## src/rtl/inst_fetch_unit_if.sv

```systemverilog
// Fetch-unit signal bundle: PC-calculator side, like-SRAM instruction bus and decode side.
// master = fetch unit view, slave = environment (PC calc / bus / decode) view.
interface inst_fetch_unit_if;
    logic [31:0] pc_in;
    logic        pc_valid;
    logic        flush;
    logic        inst_req;
    logic [31:0] inst_addr;
    logic        inst_addr_ok;
    logic        inst_data_ok;
    logic [31:0] inst_rdata;
    logic        fs_addr_ok;
    logic        fs_data_ok;
    logic        fs_valid;
    logic [31:0] fs_inst;
    logic [31:0] fs_pc;
    logic        ds_allow_in;

    modport master (
        input  pc_in, pc_valid, flush, inst_addr_ok, inst_data_ok, inst_rdata, ds_allow_in,
        output inst_req, inst_addr, fs_addr_ok, fs_data_ok, fs_valid, fs_inst, fs_pc
    );

    modport slave (
        output pc_in, pc_valid, flush, inst_addr_ok, inst_data_ok, inst_rdata, ds_allow_in,
        input  inst_req, inst_addr, fs_addr_ok, fs_data_ok, fs_valid, fs_inst, fs_pc
    );
endinterface

```

## src/rtl/inst_fetch_unit.sv

```systemverilog
// Instruction fetch unit: issues like-SRAM fetch requests from next-PC values, tags
// returned words with their PC and buffers {pc,inst} for decode. Flush kills in-flight
// fetches via a discard counter plus a kill flag on an unaccepted request.
// Optional feature macro FETCH_BYPASS_EN: a returned word may reach decode in the same
// cycle when the output FIFO is empty.
module inst_fetch_unit #(
    parameter int unsigned DEPTH     = 4,
    parameter int unsigned MAX_OUTST = 2
) (
    input  logic           clk,
    input  logic           resetn,
    inst_fetch_unit_if.master fif
);
    localparam int unsigned FPW = $clog2(DEPTH);
    localparam int unsigned FCW = $clog2(DEPTH + 1);
    localparam int unsigned TPW = (MAX_OUTST > 1) ? $clog2(MAX_OUTST) : 1;
    localparam int unsigned OCW = $clog2(MAX_OUTST + 1);

    typedef enum logic {ST_IDLE, ST_REQ} state_t;

    state_t          r_state, w_state_nxt;
    logic [31:0]     r_inst_addr;
    logic            r_kill;
    logic [31:0]     r_tag [MAX_OUTST];
    logic [TPW-1:0]  r_tag_rd, r_tag_wr, w_tag_rd_inc, w_tag_wr_inc;
    logic [OCW-1:0]  r_outst_cnt, r_discard_cnt, w_outst_nxt, w_discard_nxt;
    logic [31:0]     r_fifo_pc   [DEPTH];
    logic [31:0]     r_fifo_inst [DEPTH];
    logic [FPW-1:0]  r_rd_ptr, r_wr_ptr;
    logic [FCW-1:0]  r_fifo_cnt, w_fifo_nxt;
    logic            w_acc, w_ret, w_drop, w_keep, w_push, w_pop, w_latch;
    logic            w_credit_idle, w_credit_req, w_fifo_empty;
    logic [31:0]     w_tag;

    assign w_acc        = (r_state == ST_REQ) & fif.inst_addr_ok;
    // data_ok with nothing outstanding is a bus protocol error and is ignored
    assign w_ret        = fif.inst_data_ok & (r_outst_cnt != '0);
    assign w_drop       = w_ret & (r_discard_cnt != '0);
    assign w_keep       = w_ret & ~w_drop;
    assign w_tag        = r_tag[r_tag_rd];
    assign w_fifo_empty = (r_fifo_cnt == '0);
    assign w_tag_rd_inc = (r_tag_rd == TPW'(MAX_OUTST - 1)) ? '0 : r_tag_rd + 1'b1;
    assign w_tag_wr_inc = (r_tag_wr == TPW'(MAX_OUTST - 1)) ? '0 : r_tag_wr + 1'b1;

    assign w_outst_nxt  = r_outst_cnt + OCW'(w_acc) - OCW'(w_ret);
    assign w_fifo_nxt   = fif.flush ? '0 : r_fifo_cnt + FCW'(w_push) - FCW'(w_pop);

    // IDLE uses the current occupancy; back-to-back issue uses occupancy after this
    // cycle's accept/return/pop so a steady stream needs no bubble
    assign w_credit_idle = (32'(r_fifo_cnt) + 32'(r_outst_cnt) < DEPTH) && (32'(r_outst_cnt) < MAX_OUTST);
    assign w_credit_req  = (32'(w_fifo_nxt) + 32'(w_outst_nxt) < DEPTH) && (32'(w_outst_nxt) < MAX_OUTST);

    assign fif.inst_req   = (r_state == ST_REQ);
    assign fif.inst_addr  = r_inst_addr;
    assign fif.fs_addr_ok = fif.inst_req & fif.inst_addr_ok;
    assign fif.fs_data_ok = fif.inst_data_ok;
    assign w_pop          = ~w_fifo_empty & fif.ds_allow_in;

`ifdef FETCH_BYPASS_EN
    logic w_bypass;
    assign w_bypass     = w_fifo_empty & w_keep & ~fif.flush;
    assign w_push       = w_keep & ~fif.flush & ~(w_bypass & fif.ds_allow_in);
    assign fif.fs_valid = ~w_fifo_empty | w_bypass;
    assign fif.fs_inst  = w_bypass ? fif.inst_rdata : r_fifo_inst[r_rd_ptr];
    assign fif.fs_pc    = w_bypass ? w_tag : r_fifo_pc[r_rd_ptr];
`else
    assign w_push       = w_keep & ~fif.flush;
    assign fif.fs_valid = ~w_fifo_empty;
    assign fif.fs_inst  = r_fifo_inst[r_rd_ptr];
    assign fif.fs_pc    = r_fifo_pc[r_rd_ptr];
`endif

    // discard count after flush covers every request still owed data after this edge;
    // an unaccepted killed request joins the count when it is finally accepted
    always_comb begin
        if (fif.flush) w_discard_nxt = w_outst_nxt;
        else           w_discard_nxt = r_discard_cnt - OCW'(w_drop) + OCW'(w_acc & r_kill);
    end

    // next-state logic: latch a new fetch when credit allows and no flush this cycle
    always_comb begin
        w_state_nxt = r_state;
        w_latch     = 1'b0;
        case (r_state)
            ST_IDLE: begin
                if (!fif.flush && fif.pc_valid && w_credit_idle) begin
                    w_latch     = 1'b1;
                    w_state_nxt = ST_REQ;
                end
            end
            ST_REQ: begin
                if (fif.inst_addr_ok) begin
                    if (!fif.flush && fif.pc_valid && w_credit_req) w_latch = 1'b1;
                    else                                            w_state_nxt = ST_IDLE;
                end
            end
            default: w_state_nxt = ST_IDLE;
        endcase
    end

    // request register: state, held address and kill flag of the pending request
    always_ff @(posedge clk or negedge resetn) begin
        if (!resetn) begin
            r_state     <= ST_IDLE;
            r_inst_addr <= '0;
            r_kill      <= 1'b0;
        end else begin
            r_state <= w_state_nxt;
            if (w_latch) begin
                r_inst_addr <= {fif.pc_in[31:2], 2'b00};
                r_kill      <= 1'b0;
            end else if (fif.flush && (r_state == ST_REQ) && !fif.inst_addr_ok) begin
                r_kill      <= 1'b1;
            end else if (w_acc) begin
                r_kill      <= 1'b0;
            end
        end
    end

    // tag queue and outstanding/discard counters
    always_ff @(posedge clk or negedge resetn) begin
        if (!resetn) begin
            for (int unsigned i = 0; i < MAX_OUTST; i++) r_tag[i] <= '0;
            r_tag_rd      <= '0;
            r_tag_wr      <= '0;
            r_outst_cnt   <= '0;
            r_discard_cnt <= '0;
        end else begin
            if (w_acc) begin
                r_tag[r_tag_wr] <= r_inst_addr;
                r_tag_wr        <= w_tag_wr_inc;
            end
            if (w_ret) r_tag_rd <= w_tag_rd_inc;
            r_outst_cnt   <= w_outst_nxt;
            r_discard_cnt <= w_discard_nxt;
        end
    end

    // output FIFO of {pc,inst}; flush empties it, including any push that cycle
    always_ff @(posedge clk or negedge resetn) begin
        if (!resetn) begin
            for (int unsigned i = 0; i < DEPTH; i++) begin
                r_fifo_pc[i]   <= '0;
                r_fifo_inst[i] <= '0;
            end
            r_rd_ptr   <= '0;
            r_wr_ptr   <= '0;
            r_fifo_cnt <= '0;
        end else begin
            if (fif.flush) begin
                r_rd_ptr <= '0;
                r_wr_ptr <= '0;
            end else begin
                if (w_push) begin
                    r_fifo_pc[r_wr_ptr]   <= w_tag;
                    r_fifo_inst[r_wr_ptr] <= fif.inst_rdata;
                    r_wr_ptr              <= r_wr_ptr + 1'b1;
                end
                if (w_pop) r_rd_ptr <= r_rd_ptr + 1'b1;
            end
            r_fifo_cnt <= w_fifo_nxt;
        end
    end
endmodule

```

## src/flat_wrapper.sv

```systemverilog
// flat-port wrapper written by rule: the top's interface ports become plain ports
module inst_fetch_unit_flat 
#(
    parameter int unsigned DEPTH     = 4,
    parameter int unsigned MAX_OUTST = 2
)
  (clk, resetn, fif_pc_in, fif_pc_valid, fif_flush, fif_inst_addr_ok, fif_inst_data_ok, fif_inst_rdata, fif_ds_allow_in, fif_inst_req, fif_inst_addr, fif_fs_addr_ok, fif_fs_data_ok, fif_fs_valid, fif_fs_inst, fif_fs_pc);
  inst_fetch_unit_if fif_i ();
  input  logic clk;
  input  logic resetn;
  input wire logic [$bits(fif_i.pc_in)-1:0] fif_pc_in;
  input wire logic [$bits(fif_i.pc_valid)-1:0] fif_pc_valid;
  input wire logic [$bits(fif_i.flush)-1:0] fif_flush;
  input wire logic [$bits(fif_i.inst_addr_ok)-1:0] fif_inst_addr_ok;
  input wire logic [$bits(fif_i.inst_data_ok)-1:0] fif_inst_data_ok;
  input wire logic [$bits(fif_i.inst_rdata)-1:0] fif_inst_rdata;
  input wire logic [$bits(fif_i.ds_allow_in)-1:0] fif_ds_allow_in;
  output wire logic [$bits(fif_i.inst_req)-1:0] fif_inst_req;
  output wire logic [$bits(fif_i.inst_addr)-1:0] fif_inst_addr;
  output wire logic [$bits(fif_i.fs_addr_ok)-1:0] fif_fs_addr_ok;
  output wire logic [$bits(fif_i.fs_data_ok)-1:0] fif_fs_data_ok;
  output wire logic [$bits(fif_i.fs_valid)-1:0] fif_fs_valid;
  output wire logic [$bits(fif_i.fs_inst)-1:0] fif_fs_inst;
  output wire logic [$bits(fif_i.fs_pc)-1:0] fif_fs_pc;
  assign fif_i.pc_in = fif_pc_in;
  assign fif_i.pc_valid = fif_pc_valid;
  assign fif_i.flush = fif_flush;
  assign fif_i.inst_addr_ok = fif_inst_addr_ok;
  assign fif_i.inst_data_ok = fif_inst_data_ok;
  assign fif_i.inst_rdata = fif_inst_rdata;
  assign fif_i.ds_allow_in = fif_ds_allow_in;
  assign fif_inst_req = fif_i.inst_req;
  assign fif_inst_addr = fif_i.inst_addr;
  assign fif_fs_addr_ok = fif_i.fs_addr_ok;
  assign fif_fs_data_ok = fif_i.fs_data_ok;
  assign fif_fs_valid = fif_i.fs_valid;
  assign fif_fs_inst = fif_i.fs_inst;
  assign fif_fs_pc = fif_i.fs_pc;
  inst_fetch_unit #(.DEPTH(DEPTH), .MAX_OUTST(MAX_OUTST)) u_core (.clk(clk), .resetn(resetn), .fif(fif_i));
endmodule
```

## config.mk

```make
export PLATFORM = ihp-sg13g2
export DESIGN_NAME = inst_fetch_unit_flat
export DESIGN_NICKNAME = d
export VERILOG_FILES = /design/src/rtl/inst_fetch_unit_if.sv /design/src/rtl/inst_fetch_unit.sv /design/src/flat_wrapper.sv
export SDC_FILE = /design/constraint.sdc
export NUM_CORES = 1
export LEC_CHECK = 0
export BUFFER_PORTS_ARGS = -buffer_cell sg13g2_buf_2
export CAP_MARGIN = 40
export CORE_ASPECT_RATIO = 0.6
export CORE_MARGIN = 35
export CORE_UTILIZATION = 55
export DETAILED_ROUTE_END_ITERATION = 6
export GPL_ROUTABILITY_DRIVEN = 0
export PLACE_DENSITY = 0.82
export SYNTH_ARGS = -nofsm -noshare
export SYNTH_HDL_FRONTEND = slang
export SYNTH_SLANG_ARGS = --single-unit
export TNS_END_PERCENT = 10
```

## constraint.sdc

```tcl
create_clock -name clk -period 2.12 [get_ports clk]
set_clock_uncertainty 0.1 [all_clocks]
set_input_delay 0.53 -clock clk [delete_from_list [all_inputs] [get_ports clk]]
set_output_delay 0.53 -clock clk [all_outputs]
set_load 0.05 [all_outputs]
```

==> results of run 1 <==
## cell usage after synthesis (all sizes together)
master  number  area share
xnor2        6      0.0031
nand3b       2     0.00091
dfrbpq     353        0.62
nand3        3     0.00098
buf         82       0.030
nand4        3      0.0012
or4          1     0.00059
a21oi      158       0.052
nor4         1     0.00039
or2          2     0.00065
nor2       130       0.034
tielo        1     0.00026
nand2b       1     0.00033
inv          6      0.0012
o21ai        8      0.0026
mux4        62       0.085
nor3         4      0.0018
mux2       221        0.15
nor2b       32       0.010
and4         2      0.0011
and2         3     0.00098
a21o         1     0.00046
xor2         4      0.0021
nand2       11      0.0029
## cells by family after synthesis
group,count (synthesis),synth area share
simple gates,195,0.0562
buf+inv,88,0.0308
other cells,1,0.000261
flops,353,0.622
xor+xnor,10,0.00522
compound gates,167,0.0550
mux,283,0.230
## cell usage in the layout, fill, tap and decap left out, types with 7 or more instances in the layout
master,count
a21oi_1,156
buf_1,135
buf_16,59
buf_2,197
buf_4,10
buf_8,19
dfrbpq_1,353
inv_1,7
mux2_1,204
mux2_2,17
mux4_1,62
nand2_1,11
nor2_1,130
nor2b_1,32
o21ai_1,8
## routing by layer
| metal | GRT usage | routed length, um | up-vias |
|---|---|---|---|
| Metal5 | 0 | 0 | - |
| Metal2 | 0.176 | 26800 | 4531 |
| Metal3 | 0.136 | 25400 | 86 |
| Metal1 | - | - | 4963 |
| Metal4 | 0 | 375 | 0 |
## state kept, by name, summed over array words and instances (netlist names)
name,flops
u_core.r_wr_ptr,2
u_core.r_fifo_inst,128
u_core.fif.inst_addr,30
u_core.r_tag_rd,1
u_core.fif.inst_req,1
u_core.r_fifo_pc,120
u_core.r_outst_cnt,2
u_core.r_tag,60
u_core.r_rd_ptr,2
u_core.r_discard_cnt,2
u_core.r_kill,1
u_core.r_fifo_cnt,3
u_core.r_tag_wr,1
## metrics by stage
stage	hold WS [ps]	cell area, um2	setup WS, ps	power, mW
6_report	201	33000	143	23.3
4_1_cts	202	33000	78.6	23.5
3_3_place_gp	183	30400	133	17.3
3_5_place_dp	190	30400	21.2	17.5
5_1_grt	214	33000	20.0	24.1
2_1_floorplan	171	27800	234	15.8
## final timing paths
kind	start	end
min	u_core.r_fifo_pc[111]	u_core.r_fifo_pc[111]
max reg2reg	u_core.r_outst_cnt[1]	u_core.r_fifo_pc[11]
max in group asynchronous	resetn	u_core.r_fifo_inst[36]
min reg2reg	u_core.r_fifo_pc[111]	u_core.r_fifo_pc[111]
min in group asynchronous	resetn	u_core.r_fifo_pc[57]
max	u_core.r_rd_ptr[0]	fif_fs_pc[13]
## power groups by stage
stage	Combinational, mW	Clock [mW]	Sequential, mW
after detailed placement	5.05	0	12.5
after CTS	5.10	5.94	12.4
after floorplan	3.28	0	12.5
after global routing	5.41	6.16	12.6
after global placement	4.95	0	12.4
final	5.03	5.91	12.4
## critical path, stage by stage (launching register included)
cell and delay (ps):
dfrbpq_1 190, buf_2 160, buf_2 240, mux4_1 320
buf_2 160
## cell type report
class	count	area (um2)	share of cell area
Sequential cell	353	17300	0.523
Multi-Input combinational cell	655	9640	0.292
Timing Repair Buffer	362	3410	0.103
Clock buffer	58	2630	0.0796
Inverter	6	32.7	0.000989
Tie cell	4	29.0	0.000879
Clock inverter	1	5.44	0.000165
==> impl_metrics.json, run 1 <==
{
  "critPathArrivalTime_ps": 1350,
  "placed_cells": 1380,
  "clk_latency_ps": 270,
  "min_period_ps": 1980,
  "power.switching_mw": 5.61,
  "worst-r2r-setup-slack_ps": 290,
  "hpwl_um": 40800,
  "drv_slew": 0,
  "cts_sinks": 353,
  "crit_required_ps": 1490,
  "areaGrowthSynthToFinish_pct": 18.9,
  "crit_path_max_fanout": 8,
  "htreeDepth": 3,
  "drv_fanout": 0,
  "grt_max_degree": 9,
  "synth_seq_cells": 353,
  "fp.dieArea_um2": 87900,
  "netlist_instances": 1097,
  "die_y_um": 244,
  "period_share": 0.933,
  "drt-vias-per-instance": 6.66,
  "portBuffers": 164,
  "tns_ps": 0,
  "path_clk_slew_ps": 20,
  "fp.dieW_um": 360,
  "core.rowCount": 45,
  "power_frac_clock": 0.253,
  "postCtsSetupBuffers": 0,
  "p_int_mw": 17.7,
  "min_path_type": "reg -> reg",
  "drive_gt1_frac": 0.214,
  "well_tap_count": 0,
  "ant_nets": 0,
  "utilization": 0.670,
  "sw_frac_of_total": 0.240,
  "clock_path_buffers": 3,
  "stdcell_count": 1439,
  "rsz0062_at_grt": "false",
  "grt-ovfl-total": 0,
  "worst_pin_slew_ps": 343,
  "start_util": 0.564,
  "diodes": 0,
  "maxCapViolations": 0,
  "setup_viol": 0,
  "end_kind": "output port",
  "syn-mean-instance-area_um2": 25.3,
  "cts_resized": 0,
  "dr_total_vias": 9580,
  "ys_warn_count": 1,
  "r2r_cells": 9,
  "p_comb_frac": 0.215,
  "slew_headroom": 0.863,
  "first_pass_iters": 4,
  "cts_root_buffer": "buf_16",
  "cts_tree": "done",
  "grt.total_usage": 0.0770,
  "grt_pass1_wl_um": 80000,
  "synth.distinct_cells": 31,
  "drt-wirelength-per-cell_um": 36.6,
  "leakagePower_nw": 1300,
  "cts_buffers": 54,
  "finalWirelength_um": 52600,
  "antenna_found_initial": 0,
  "first_iter_violations": 410,
  "nets": 1507,
  "critPathKind": "reg -> out",
  "yosysSeqAreaShare": 0.622,
  "cp-start-kind": "register",
  "grt_pass1_vias": 10766,
  "power_density_nw_per_um2": 706,
  "drc": 0,
  "clock.fmax_ghz": 0.506,
  "status": "finished clean",
  "core-area_um2": 49300,
  "hold_viol": 0,
  "seqPwrFrac": 0.532,
  "ir_drop_mv": 10.4,
  "holdPathStages": 2,
  "fillCellCount": 2051,
  "holdBufCountCts": 0,
  "syn_area_um2": 27800,
  "ioPinCount": 171
}
No activity file was read; power rests on OpenSTA's default activity.
==> run 2, diff against run 1 <==
- RECOVER_POWER: not set -> 25
- SLEW_MARGIN: not set -> 20
==> run 2 against run 1 <==
Sequential power about the same. Non-clock buffer count unchanged. Core utilization down 0.12 points. Die area unchanged. Clock power about the same. Final cell count unchanged. Flip-flop and latch count unchanged. Via count down 0.18%.
==> impl_metrics.json, run 2 (synthesized netlist as in run 1, its figures left out) <==
{
  "mostFrequentLayoutCell": "dfrbpq_1",
  "p_total_mw": 23.3,
  "tns_ps": 0,
  "hpwl_um": 40800,
  "postCtsSetupBuffers": 0,
  "hold_slack_ps": 201,
  "crit_path_max_fanout": 8,
  "ioPinCount": 171,
  "r2r_start": "u_core.r_outst_cnt[1]",
  "path_cells": "buf_8 -> buf_1 -> mux4_1 -> buf_2",
  "min_path_type": "reg -> reg",
  "setup_viol": 0,
  "wl_metal2_um": 26800,
  "fillCellCount": 2061,
  "drv_slew": 0,
  "leakagePower_nw": 1300,
  "holdBufCountCts": 0,
  "path_clk_slew_ps": 20,
  "holdPathStages": 2,
  "drt-wirelength-per-cell_um": 36.5,
  "start_util": 0.564,
  "status": "finished clean",
  "wl_metal3_um": 25400,
  "largest_reg_flops": 128,
  "antenna_found_initial": 0,
  "first_iter_violations": 440,
  "reg_top3": "u_core.r_fifo_inst x128, u_core.r_fifo_pc x120, u_core.r_tag x60",
  "reg2reg_to": "u_core.r_fifo_inst[126]",
  "period_share": 0.932,
  "cts_tree": "done",
  "critPathMaxStageDelay_ps": 330,
  "critPathSlowestCell": "mux4_1",
  "ant_nets": 0,
  "nets": 1507,
  "htreeDepth": 3,
  "grt.total_usage": 0.0770,
  "cts_sinks": 353,
  "core.rowCount": 45,
  "drv_fanout": 0,
  "ir_drop_mv": 10.4,
  "diodes": 0,
  "worst_pin_slew_ps": 343,
  "first_pass_iters": 4,
  "worst-r2r-setup-slack_ps": 300,
  "cp-start-kind": "register",
  "core-area_um2": 49300,
  "finalWirelength_um": 52600,
  "power_density_nw_per_um2": 707,
  "dr_total_vias": 9563,
  "grt-ovfl-total": 0,
  "critPathKind": "reg -> out",
  "drc": 0,
  "regMostFlops": "u_core.r_fifo_inst",
  "r2r_cells": 8,
  "min_period_ps": 1980,
  "die_y_um": 244,
  "holdPathEnd": "u_core.r_fifo_pc[111]",
  "slew_headroom": 0.863,
  "routed-wl-metal4_um": 317,
  "drt-vias-per-instance": 6.65,
  "layout_common_cells": "dfrbpq_1, mux2_1, buf_2",
  "cts_root_buffer": "buf_16",
  "grt_max_degree": 9,
  "clk_latency_ps": 270,
  "portBuffers": 164,
  "clock_path_buffers": 3,
  "drive_gt1_frac": 0.205,
  "well_tap_count": 0,
  "fp.dieW_um": 360,
  "maxCapViolations": 0,
  "areaGrowthSynthToFinish_pct": 18.6,
  "fp.dieArea_um2": 87900,
  "cts_buffers": 54,
  "rsz0062_at_grt": "false",
  "grt_pass1_vias": 10766,
  "holdCritStartpoint": "u_core.r_fifo_pc[111]",
  "grt_pass1_wl_um": 80000,
  "end_kind": "output port",
  "critPathArrivalTime_ps": 1350,
  "cts_resized": 0,
  "crit_required_ps": 1490,
  "hold_viol": 0,
  "placed_cells": 1380,
  "clock.fmax_ghz": 0.506,
  "stdcell_count": 1439
}
## run 2: critical path: cells and delay by family (launching register included)
kind / cells / cell delay (ps)
buffers and inverters: 3 / 550
muxes: 1 / 330
DFF: 1 / 190
## run 2: final cells by class
| type | count | area [um2] | area share |
|---|---|---|---|
| multi-input cells | 655 | 9640 | 0.292 |
| flip-flops and latches | 353 | 17300 | 0.524 |
| clock buffers | 58 | 2630 | 0.0798 |
| repair buffers | 362 | 3350 | 0.102 |
| clock inverters | 1 | 5.44 | 0.000165 |
| tie cells | 4 | 29.0 | 0.000880 |
| inverters | 6 | 32.7 | 0.000990 |
## run 2: per-stage QoR
step                 util  setup WS, ps  cell area (um2)
floorplan               -           234            27800
global placement    0.616           133            30400
detailed placement  0.616          21.2            30400
CTS                 0.670          78.6            33000
global route        0.669          20.0            33000
finish              0.669           144            33000
## run 2: worst max-delay path by stage
stage	startpoint	to	slack [ps]	depth (start not counted)
finish	u_core.r_rd_ptr[0]	fif_fs_inst[13]	140	4
global route	u_core.r_rd_ptr[0]	fif_fs_inst[13]	20	4
CTS	u_core.r_rd_ptr[0]	fif_fs_inst[13]	80	4
detailed placement	fif_inst_data_ok	u_core.r_fifo_inst[126]	20	9
global placement	fif_inst_data_ok	u_core.r_fifo_inst[67]	130	8
floorplan	fif_inst_data_ok	u_core.fif.inst_addr[10]	230	9
## run 2: power by group
group | internal, mW | switching, mW | total [mW]
registers | 11.7 | 0.755 | 12.4
clock network | 3.98 | 1.93 | 5.90
logic | 2.09 | 2.92 | 5.01
total | 17.7 | 5.60 | 23.3
## run 2: layer usage
metal   track usage  vias to the layer above  part of all wire
Metal1            -                     4960                 -
Metal2        0.176                     4531              0.51
Metal3        0.136                       72              0.48
Metal4            0                        0            0.0060
Metal5            0                        -                 0
